<file path="src/rtl/bw_io_jp_bsr_tap_ctl.sv">
// -----------------------------------------------------------------------------
// bw_io_jp_bsr_tap_ctl
//   JTAG TAP controller for the pad boundary-scan register (BSR) chain.
//   It owns the 16-state TAP FSM, the instruction register, the bypass and
//   IDCODE data registers, and the TDO mux. It also generates the shift,
//   capture and update controls plus the output-mode and hi-Z selects for
//   the per-pad scan cells.
//
// Ports
//   clk        TCK-domain clock; every state change happens on its rising edge
//   rst_l      synchronous active-low reset
//   tms, tdi   JTAG mode select / serial data in
//   tdo        registered serial data out
//   tdo_en     high in the cycle after each SHIFT_IR / SHIFT_DR cycle
//   bsr_si     serial input to the BSR chain head (tdi pass-through)
//   bsr_so     serial output from the BSR chain tail
//   shift_dr   BSR shift select
//   clock_dr   BSR capture/shift clock enable
//   update_dr  BSR update strobe
//   mode_ctl   1 = pads driven from the BSR update stage
//   bsr_hiz_l  0 = force all BSR-controlled pads hi-Z
//   ir_q       active (updated) instruction
// -----------------------------------------------------------------------------
module bw_io_jp_bsr_tap_ctl #(
   parameter int unsigned IR_W       = 4,
   parameter logic [31:0] IDCODE_VAL = 32'h0000_0001
) (
   input  logic            clk,
   input  logic            rst_l,
   input  logic            tms,
   input  logic            tdi,
   output logic            tdo,
   output logic            tdo_en,
   output logic            bsr_si,
   input  logic            bsr_so,
   output logic            shift_dr,
   output logic            clock_dr,
   output logic            update_dr,
   output logic            mode_ctl,
   output logic            bsr_hiz_l,
   output logic [IR_W-1:0] ir_q
);

   typedef enum logic [3:0] {
      TLR, RTI,
      SEL_DR, CAP_DR, SH_DR, EX1_DR, PAU_DR, EX2_DR, UPD_DR,
      SEL_IR, CAP_IR, SH_IR, EX1_IR, PAU_IR, EX2_IR, UPD_IR
   } tap_state_e;

   localparam logic [IR_W-1:0] OP_EXTEST  = IR_W'(4'b0000);
   localparam logic [IR_W-1:0] OP_SAMPLE  = IR_W'(4'b0001);
   localparam logic [IR_W-1:0] OP_IDCODE  = IR_W'(4'b0010);
   localparam logic [IR_W-1:0] OP_HIGHZ   = IR_W'(4'b0011);
   localparam logic [IR_W-1:0] OP_CLAMP   = IR_W'(4'b0100);
   localparam logic [IR_W-1:0] IR_CAPTURE = IR_W'(1);

   tap_state_e      state_q, state_d;
   logic [IR_W-1:0] ir_sr_q;
   logic [IR_W-1:0] ir_d;
   logic [31:0]     id_sr_q;
   logic            byp_q;
   logic            tdo_q, tdo_en_q;
   logic            shift_dr_q, clock_dr_q, update_dr_q;
   logic            mode_ctl_q, hiz_l_q;
   logic            sel_bsr, sel_id;

   // Data-register select follows the active instruction; every code that
   // is neither a BSR nor the IDCODE instruction falls back to bypass.
   assign sel_bsr = (ir_q == OP_EXTEST) || (ir_q == OP_SAMPLE);
   assign sel_id  = (ir_q == OP_IDCODE);

   // IEEE 1149.1 state transitions.
   always_comb begin
      // NOTE: every always_comb output gets a default first so no latch is inferred.
      state_d = state_q;
      unique case (state_q)
         TLR:    state_d = tms ? TLR    : RTI;
         RTI:    state_d = tms ? SEL_DR : RTI;
         SEL_DR: state_d = tms ? SEL_IR : CAP_DR;
         CAP_DR: state_d = tms ? EX1_DR : SH_DR;
         SH_DR:  state_d = tms ? EX1_DR : SH_DR;
         EX1_DR: state_d = tms ? UPD_DR : PAU_DR;
         PAU_DR: state_d = tms ? EX2_DR : PAU_DR;
         EX2_DR: state_d = tms ? UPD_DR : SH_DR;
         UPD_DR: state_d = tms ? SEL_DR : RTI;
         SEL_IR: state_d = tms ? TLR    : CAP_IR;
         CAP_IR: state_d = tms ? EX1_IR : SH_IR;
         SH_IR:  state_d = tms ? EX1_IR : SH_IR;
         EX1_IR: state_d = tms ? UPD_IR : PAU_IR;
         PAU_IR: state_d = tms ? EX2_IR : PAU_IR;
         EX2_IR: state_d = tms ? UPD_IR : SH_IR;
         UPD_IR: state_d = tms ? SEL_DR : RTI;
      endcase
   end

   // Next active instruction: reloaded to IDCODE whenever the FSM enters
   // TEST_LOGIC_RESET, loaded from the shift register on leaving UPDATE_IR.
   always_comb begin
      ir_d = ir_q;
      if (state_d == TLR) begin
         ir_d = OP_IDCODE;
      end else if (state_q == UPD_IR) begin
         ir_d = ir_sr_q;
      end
   end

   always_ff @(posedge clk) begin
      // NOTE: sequential state uses non-blocking assignments only, so every
      // register samples the pre-edge values of its neighbours.
      if (!rst_l) begin
         state_q     <= TLR;
         ir_q        <= OP_IDCODE;
         ir_sr_q     <= IR_CAPTURE;
         id_sr_q     <= IDCODE_VAL;
         byp_q       <= 1'b0;
         tdo_q       <= 1'b0;
         tdo_en_q    <= 1'b0;
         shift_dr_q  <= 1'b0;
         clock_dr_q  <= 1'b0;
         update_dr_q <= 1'b0;
         mode_ctl_q  <= 1'b0;
         hiz_l_q     <= 1'b1;
      end else begin
         state_q <= state_d;
         ir_q    <= ir_d;

         // Mode selects track the instruction, so they move only when ir_q does.
         mode_ctl_q <= (ir_d == OP_EXTEST) || (ir_d == OP_HIGHZ) || (ir_d == OP_CLAMP);
         hiz_l_q    <= (ir_d != OP_HIGHZ);

         // Decoded from the next state so each strobe is high exactly while
         // the FSM sits in the named state.
         clock_dr_q  <= sel_bsr && ((state_d == CAP_DR) || (state_d == SH_DR));
         shift_dr_q  <= sel_bsr && (state_d == SH_DR);
         update_dr_q <= sel_bsr && (state_d == UPD_DR);

         tdo_en_q <= 1'b0;
         case (state_q)
            CAP_IR: ir_sr_q <= IR_CAPTURE;
            SH_IR: begin
               tdo_q    <= ir_sr_q[0];
               tdo_en_q <= 1'b1;
               ir_sr_q  <= {tdi, ir_sr_q[IR_W-1:1]};
            end
            CAP_DR: begin
               if (sel_id) begin
                  id_sr_q <= IDCODE_VAL;
               end else if (!sel_bsr) begin
                  byp_q <= 1'b0;
               end
            end
            SH_DR: begin
               tdo_en_q <= 1'b1;
               if (sel_bsr) begin
                  tdo_q <= bsr_so;
               end else if (sel_id) begin
                  tdo_q   <= id_sr_q[0];
                  id_sr_q <= {tdi, id_sr_q[31:1]};
               end else begin
                  tdo_q <= byp_q;
                  byp_q <= tdi;
               end
            end
            // EXIT/PAUSE states leave every shift register untouched.
            default: ;
         endcase
      end
   end

   assign tdo       = tdo_q;
   assign tdo_en    = tdo_en_q;
   assign bsr_si    = tdi;
   assign shift_dr  = shift_dr_q;
   assign clock_dr  = clock_dr_q;
   assign update_dr = update_dr_q;
   assign mode_ctl  = mode_ctl_q;
   assign bsr_hiz_l = hiz_l_q;

endmodule
</file>
<file path="config.mk">
export PLATFORM = ihp-sg13g2
export DESIGN_NAME = bw_io_jp_bsr_tap_ctl
export DESIGN_NICKNAME = d
export VERILOG_FILES = /design/src/rtl/bw_io_jp_bsr_tap_ctl.sv
export SDC_FILE = /design/constraint.sdc
export NUM_CORES = 1
export LEC_CHECK = 0
export ABC_AREA = 1
export BUFFER_PORTS_ARGS = -buffer_cell sg13g2_buf_2
export CAP_MARGIN = 10
export CORE_ASPECT_RATIO = 1.25
export CORE_MARGIN = 20
export CORE_UTILIZATION = 43
export CTS_CLUSTER_DIAMETER = 60
export DETAILED_ROUTE_END_ITERATION = 10
export GPL_TIMING_DRIVEN = 0
export SYNTH_ARGS = -nofsm -noshare
export SYNTH_HDL_FRONTEND = slang
export SYNTH_SLANG_ARGS = --single-unit
</file>
<file path="constraint.sdc">
create_clock -name clk -period 3 [get_ports clk]
set_clock_uncertainty 0.2 [all_clocks]
set_input_delay 0.15 -clock clk [delete_from_list [all_inputs] [get_ports clk]]
set_output_delay 0.15 -clock clk [all_outputs]
set_load 0.02 [all_outputs]
</file>
Word-level counts from Yosys, hierarchy flattened
Index checks and enable logic that the tools add are counted.
{ "totals": {"input_bits": 5, "out_inout_bits": 12, "elab_cells": 90, "ff_bits": 52} }
{ "classes": {"muxes": 29, "n_reduce_logical": 20, "n_eq_ne": 29} }
{ "ops": {"columns": ["operator", "count"], "rows": [
  ["two-way mux 32 bit", 3],
  ["one-hot mux 32 bit (2 select lines)", 1],
  ["one-hot mux 4 bit (12 select lines)", 1],
  ["equality test 4 bit (second input constant)", 9],
  ["equality test 4 x 3 -> 1 bit (second input constant)", 6],
  ["two-way mux 4 bit", 6],
  ["equality test 4 x 2 -> 1 bit (second input constant)", 5],
  ["zero test 4 bit", 4],
  ["inequality test 2 bit (second input constant)", 6],
  ["two-way mux 1 bit", 10],
  ["equality test 4 x 1 -> 1 bit (second input constant)", 2],
  ["one-hot mux 4 bit (2 select lines)", 1],
  ["two-way mux 2 bit", 3],
  ["two-way mux 3 bit", 2],
  ["nonzero test 2 bit", 3],
  ["OR reduction 2 bit", 3],
  ["AND reduction 5 bit", 1],
  ["logical OR 1 bit", 4],
  ["inequality test 4 x 2 -> 1 bit (second input constant)", 1],
  ["one-hot mux 1 bit (2 select lines)", 2],
  ["AND reduction 4 bit", 1],
  ["logical AND 1 bit", 3],
  ["OR reduction 3 bit", 1]
]} }

Logic depth before layout (Yosys ltp)
Gate-level depths: netlist of the first run.
{ "depth": {"ltp_word": 8, "ltp_mapped": 11, "ltp_nobuf": 10} }

Worst setup path after synthesis of the first run
OpenSTA, ideal clock, no wires.
{ "synth_timing": {"path_kind": "register to register", "start": "register state_q[3]", "end": "register ir_q[3]", "path_buffers": 1, "arrival_time_ns": 0.921, "path_slack_ns": 1.757, "setup_time_ns": 0.122, "period_less_slack_ns": 1.243, "path_stages_with_launch": 11, "required_ns": 2.678, "cell_sequence": "dfrbpq_1 -> buf_8 -> nor2_2 -> inv_1 -> nor2b_1 -> nand2_1 -> nand3_1 -> nor2_2 -> nand3_1 -> nand2_1 -> nor2_1"} }
{ "synth_between": {"elab_chain_cells": 5, "word_cells_on_any_way": 23, "classes_between": "eq/ne: 15; mux: 3; reduce/logical: 5"} }
{ "synth_lines": {"columns": ["element", "line", "text"], "rows": [
  ["start, declared", "57", "tap_state_e state_q, state_d;"],
  ["start signal, assigned", "124", "state_q <= state_d;"],
  ["equality test 4 bit, or another cell as far along", "76, 102", null],
  ["OR reduction 3 bit (no line) / OR reduction 2 bit (equally long branches)", null, null],
  ["one-hot mux 4 bit (12 select lines)", "76", "unique case (state_q)"],
  ["zero test 4 bit", "100", "if (state_d == TLR) begin"],
  ["two-way mux 4 bit *", "100", null],
  ["end signal, assigned", "125", "ir_q <= ir_d;"],
  ["end, declared", "41", "output logic [IR_W-1:0] ir_q"]
]} }
Mark *: on every way between the ends. The rest lies on a longest branch, timed or not.
A chain may end at the register's enable or synchronous reset.

Worst setup path after layout of the first run
{ "layout_timing": {"start": "register state_q[2]", "end": "register id_sr_q[30]"} }
{ "layout_between": {"elab_chain_cells": 3, "word_cells_on_any_way": 8, "classes_between": "eq/ne: 5; mux: 1; reduce/logical: 2"} }
{ "layout_lines": {"columns": ["element", "line", "text"], "rows": [
  ["equality test 4 x 2 -> 1 bit / equality test 4 x 3 -> 1 bit (equally long branches)", "138", "case (state_q)"],
  ["inequality test 2 bit (no line) / nonzero test 2 bit (equally long branches)", null, null],
  ["AND reduction 4 bit (no line)", null, null],
  ["end signal, assigned", "158", "id_sr_q <= {tdi, id_sr_q[31:1]};"],
  ["end, declared", "60", "logic [31:0] id_sr_q;"]
]} }
Several ways; a longest one is shown, not always the timed one.

==> metrics.yaml, run 1 <==
placement:
  dp_hpwl_um: 5418
  place_area_um2: 5026
  dp.cells: 351
  io_buffer_count: 15
  gp_congestion: 0.5258
run_status:
  status: "finished, final reports clean"
floorplanning:
  io_pins: 17
  core_area_um2: 9892
  die_h_um: 153.4
  rows: 29
  start_util_pct: 44.74
  taps: 0
  die_area_um2: 20060
  die_x_um: 130.7
grt:
  first_global_vias: 1969
  track_usage_pct: 5.113
  grt_first_pass_wirelength_um: 11560
  gr-usage-metal4_pct: 0
  grt_use_metal2_pct: 14.10
  grt-ovfl-total: 0
  grt_antenna_before_repair: 0
  grt_max_degree: 9
  use_metal3_pct: 7.264
  gr-max-usage-layer: "Metal2"
setup_path:
  slowest_stage: "dfrbpq_1"
  cp_cell_sequence: "buf_8 -> buf_1 -> inv_4 -> nor2_1 -> nand2_2 -> nor2_1 -> buf_2 -> buf_1 -> a22oi_1 -> nor2_1"
  r2r_slack_ns: 1.30
  worstPathRequired_ns: 2.90
  start_kind: "register"
  crit_family: "buffers and inverters"
  cp.arrival_ns: 1.60
  end_kind: "register"
  cp_max_fo: 8
  r2r_cells: 10
  cp_slowest_stage_delay_ns: 0.20
  crit_type: "reg2reg"
  r2r_end: "id_sr_q[30]"
  path_common_cell: "nor2_1"
  reg2reg_from: "state_q[2]"
  worst-path-buf-inv: 5
run:
  drv_cap: 0
power_and_ir_drop:
  p_total_w: 0.001249
  p_leak_nw: 303.9
  ir_drop_uv: 2087
  powerDensity_nw_per_um2: 238.1
synthesis:
  yosysWarnings: 1
  syn_area_per_cell_um2: 16.27
  synth_cells: 272
  synth.distinct_cells: 24
  ys_ff_latch: 52
  yosysSeqAreaShare_pct: 57.58
  netlist_area_um2: 4425
cells_and_area:
  synthToLayoutAreaGrowth_pct: 18.49
  fillers: 598
  n_antenna_cell: 0
  drive_gt1_share_pct: 11.41
  fin_util_pct: 53.01
  multi_input_area_um2: 1588
  fin_nets: 371
  seq_area_um2: 2547
  fin_cells: 368
  final_cell_area_um2: 5244
timing:
  drv_fanout: 0
  setup_tns_ns: 0
  grt_setup_unrepaired: "no"
  fin_crit_sh_pct: 56.67
  min_period_ns: 1.700
  slew_headroom_pct: 89.09
  setup_viol: 0
  tightest_slew_ns: 0.2736
  fmax_ghz: 0.5882
  slew_violations: 0
  hold_viol: 0
clocking:
  cts-htree-levels: 3
  path_clk_slew_ns: 0.05
  cts_setup_buffers: 0
  cts_max_path_buffers: 2
  cts.sinks: 52
  clock_latency_ns: 0.23
  cts.root.buffer_cell: "buf_4"
  cts-buffers-inserted: 9
  cts_resized: 0
  tritoncts: "built"
  cts_hold_buf: 4
route:
  routed_wl_um: 6856
  vias: 1922
  drt-initial-drc-count: 122
  drt_pass1_iterations: 4
  drc: 0
  ant_nets: 0
  wl_per_cell_um: 18.63
  vias_per_cell: 5.223
min_path:
  min_path_cells: 2
  holdPathEnd: "id_sr_q[20]"
  hp-class: "reg2reg"
  hp-start: "id_sr_q[20]"
## layout by cell type, fill, tap and decap left out, drive strengths merged
cell type | synthesis | final
inv | 20 | 24
dfrbpq | 52 | 52
nand3b | 1 | 1
o21ai | 3 | 3
and3 | 1 | 1
nand4 | 4 | 4
buf | 15 | 52
dlygate4sd3 | 0 | 4
nand2 | 47 | 47
a22oi | 28 | 28
nand2b | 2 | 2
a21o | 3 | 3
tiehi | 1 | 52
nand3 | 7 | 7
and2 | 1 | 1
nor2 | 58 | 58
nor2b | 4 | 4
a21oi | 19 | 19
nor3 | 6 | 6
## registers in the layout (all words and copies together), names as in the netlist, 4 cells and up
| register | count |
|---|---|
| ir_sr_q | 4 |
| state_q | 4 |
| ir_q | 4 |
| id_sr_q | 32 |
## report_power, final
part,switching (W),total [W],internal [W]
clock,0.000142,0.000256,0.000115
combinational,0.0000398,0.0000594,0.0000196
sequential,0.00000194,0.000933,0.000931
total,0.000183,0.00125,0.00106
## area by class of cell
cell class	count	area share, %
Sequential cell	52	48.58
Multi-Input combinational cell	184	30.28
Tie cell	52	7.197
Timing Repair Buffer	32	5.640
Buffer	15	3.218
Clock buffer	9	2.491
Inverter	20	2.180
Clock inverter	4	0.4152
## logic make-up after synthesis
family / after synthesis / synth area share (%)
compound gates: 53 / 12.24
buf+inv: 35 / 6.398
flops: 52 / 57.58
other cells: 1 / 0.1640
simple gates: 131 / 23.62
## worst max-delay path by stage
stage | start | end | slack, ns | cells past startpoint
5_1_grt | state_q[2] | id_sr_q[24] | 1.11 | 10
3_5_place_dp | state_q[2] | id_sr_q[16] | 1.31 | 10
3_3_place_gp | state_q[1] | ir_q[2] | 1.55 | 7
2_1_floorplan | state_q[3] | ir_q[3] | 1.76 | 10
6_report | state_q[2] | id_sr_q[30] | 1.30 | 10
4_1_cts | state_q[2] | id_sr_q[27] | 1.29 | 10
## per-layer routing
metal	part of all wire, %	wire [um]
Metal2	58	3946
Metal3	40	2738
Metal4	2.5	171
Metal5	0	0
## worst reg2reg max path: cells and delay by family (launching register included)
| family | cells | stage delay (ns) |
|---|---|---|
| AO/OA/AOI/OAI | 1 | 0.10 |
| flip-flops | 1 | 0.20 |
| AND/OR/NAND/NOR | 4 | 0.45 |
| buffers and inverters | 5 | 0.62 |
## metrics by stage
stage / hold WS, ns / setup slack [ns]
after floorplan: 0.07288 / 1.757
after global placement: 0.09098 / 1.550
after detailed placement: 0.09464 / 1.310
after CTS: 0.1081 / 1.290
after global routing: 0.1256 / 1.110
final: 0.1075 / 1.300
## cell usage after synthesis
master / n / area (um2)
nand3b_1: 1 / 12.70
nand2_2: 4 / 43.55
a21oi_1: 19 / 172.4
a21o_1: 3 / 38.10
inv_4: 1 / 10.89
tiehi: 1 / 7.258
a22oi_1: 28 / 303.8
nand2b_1: 2 / 18.14
buf_2: 6 / 54.43
and3_1: 1 / 12.70
inv_1: 19 / 103.4
nor2b_1: 4 / 36.29
buf_8: 3 / 70.76
nor2_1: 55 / 399.2
buf_1: 6 / 43.55
nand3_1: 7 / 63.50
nand4_1: 4 / 43.55
nor3_2: 1 / 16.33
and2_1: 1 / 9.072
nand2_1: 43 / 312.1
o21ai_1: 3 / 27.22
nor2_2: 3 / 32.66
dfrbpq_1: 52 / 2547
nor3_1: 5 / 45.36
Note: power is estimated with default switching activity, not from simulation.
==> run 2, diff against run 1 <==
==> constraint.sdc (replaced) <==
create_clock -name clk -period 1.45 [get_ports clk]
set_clock_uncertainty 0.2 [all_clocks]
set_input_delay 0.0725 -clock clk [delete_from_list [all_inputs] [get_ports clk]]
set_output_delay 0.0725 -clock clk [all_outputs]
set_load 0.02 [all_outputs]
==> metrics.yaml, run 2 (same netlist as run 1, synthesis figures left out) <==
route:
  route.metal3.wl_um: 2832
  vias_per_cell: 5.261
  wl_per_cell_um: 18.75
  drt_pass1_iterations: 4
  top_layer_used: "Metal5"
  drc: 0
  vias: 2036
  routed_wl_um: 7255
  ant_nets: 0
  drt-initial-drc-count: 164
  wl_metal2_um: 4232
  wl_metal4_um: 181
cells_and_area:
  largest_reg_flops: 32
  synthToLayoutAreaGrowth_pct: 25.95
  fin_nets: 390
  final_cell_mix: "tiehi, dfrbpq_1, nor2_1"
  top_register: "id_sr_q"
  drive_gt1_share_pct: 18.09
  final_common_cell: "tiehi"
  fin_cells: 387
  n_antenna_cell: 0
  final_cell_area_um2: 5574
timing:
  drv_fanout: 0
  fmax_ghz: 0.7038
  slew_headroom_pct: 90.47
  setup_viol: 0
  slew_violations: 0
  final.setup.worst_slack_ns: 0.02918
  tightest_slew_ns: 0.2389
  hold_viol: 0
  min_period_ns: 1.421
  fin_crit_sh_pct: 97.99
  grt_setup_unrepaired: "yes"
floorplanning:
  die_h_um: 153.4
  die_area_um2: 20060
  die_x_um: 130.7
  core_area_um2: 9892
  start_util_pct: 44.74
  taps: 0
  io_pins: 17
  rows: 29
power_and_ir_drop:
  p_switching_w: 0.0003931
  clkPwrFrac_pct: 20.3
  p_sw_share_pct: 14.98
  p_int_w: 0.002231
  p_leak_nw: 290.2
  ir_drop_uv: 4438
  comb_power_share_pct: 6.1
  seqPwrFrac_pct: 73.6
  powerDensity_nw_per_um2: 470.9
clocking:
  path_clk_slew_ns: 0.05
  cts_max_path_buffers: 2
  cts.root.buffer_cell: "buf_4"
  cts-htree-levels: 3
  tritoncts: "built"
  cts-buffers-inserted: 9
  cts.sinks: 52
  clock_latency_ns: 0.23
setup_path:
  reg2reg_from: "state_q[3]"
  r2r_slack_ns: 0.03
  r2r_cells: 12
  cp_max_fo: 8
  cp-startpoint: "state_q[3]"
  cp_cell_sequence: "buf_8 -> buf_16 -> nor2_2 -> inv_1 -> nor2b_1 -> nand2_1 -> nand3_1 -> nor2_2 -> nand3_1 -> buf_4 -> nand4_1 -> nand2_1"
  crit_type: "reg2reg"
  cp_slowest_stage_delay_ns: 0.20
  cp.arrival_ns: 1.34
  r2r_end: "mode_ctl"
  slowest_stage: "dfrbpq_2"
  worstPathRequired_ns: 1.37
  end_kind: "register"
  start_kind: "register"
min_path:
  hp-class: "reg2reg"
  min_path_cells: 2
  hp-start: "id_sr_q[10]"
  holdPathEnd: "id_sr_q[10]"
placement:
  gp_congestion: 0.5258
  io_buffer_count: 15
  dp_hpwl_um: 5418
  dp.cells: 351
  post-place-ws_ns: -0.2396
  place_area_um2: 5026
grt:
  track_usage_pct: 5.203
  grt_max_degree: 9
  grt-ovfl-total: 0
  grt_antenna_before_repair: 0
  first_global_vias: 2002
  grt_first_pass_wirelength_um: 11760
run_status:
  status: "finished, final reports clean"
run:
  drv_cap: 0
==> run 2: cell types whose count changed in the layout (fill, tap and decap cells not counted), moves of 4 or more <==
cell / previous run / this run
buf_2: 21 / 25
nand2_2: 4 / 11
buf_4: 9 / 13
nand2_1: 43 / 36
nor2_1: 55 / 48
nor2_2: 3 / 10
buf_1: 19 / 28
==> run 2: worst max path at each step <==
stage,endpoint,slack [ns],cells past startpoint
after floorplan,ir_q[3],0.21,10
after global placement,ir_q[2],0.0002,7
after detailed placement,id_sr_q[16],-0.24,10
after CTS,mode_ctl,0.0007,13
after global routing,mode_ctl,-0.04,13
final,mode_ctl,0.03,12
==> run 2: worst max-delay path, delay by kind of cell (launching register included) <==
kind,cells,cell delay (ns)
DFF,1,0.20
and+or+nand+nor,8,0.60
buffers and inverters,4,0.30
==> run 2: layout make-up <==
cell class | instances | area [um2]
repair buffers | 52 | 591.5
inverters | 20 | 116.1
flip-flops and latches | 52 | 2553
multi-input cells | 184 | 1638
clock buffers | 9 | 130.6
fillers | 579 | 4318
clock inverters | 4 | 21.77
plain buffers | 14 | 145.2
tie cells | 52 | 377.4
==> run 2: power groups by stage <==
stage	logic (W)	clock network (W)	registers (W)
2_1_floorplan	0.0000809	0	0.00196
3_3_place_gp	0.000108	0	0.00196
3_5_place_dp	0.000115	0	0.00196
4_1_cts	0.000144	0.000560	0.00193
5_1_grt	0.000178	0.000606	0.00193
6_report	0.000160	0.000533	0.00193
==> run 2: timing repair <==
action	CTS	global route
hold endpoints to repair	15	0
pin swaps	6	10
gates resized for setup	19	19
cloned	0	0
hold buffers	4	0
endpoints found under the setup margin	38	33
setup buffers	10	11
==> run 2: routing by layer <==
layer / GRT usage, % / up-vias
Metal1: - / 1118
Metal2: 14.50 / 881
Metal3: 7.281 / 35
Metal4: 0 / 2
Metal5: 0 / -
==> run 2: through the flow <==
stage | total power (W) | hold WS [ns] | utilization [%] | TNS, ns
final | 0.002625 | 0.1076 | 56.35 | 0
after global routing | 0.002712 | 0.1258 | 56.35 | -0.1433
after CTS | 0.002632 | 0.1082 | 54.38 | 0
after detailed placement | 0.002072 | 0.09464 | 50.81 | -6.297
after global placement | 0.002064 | 0.09098 | 49.85 | 0
after floorplan | 0.002037 | -0.004618 | - | 0
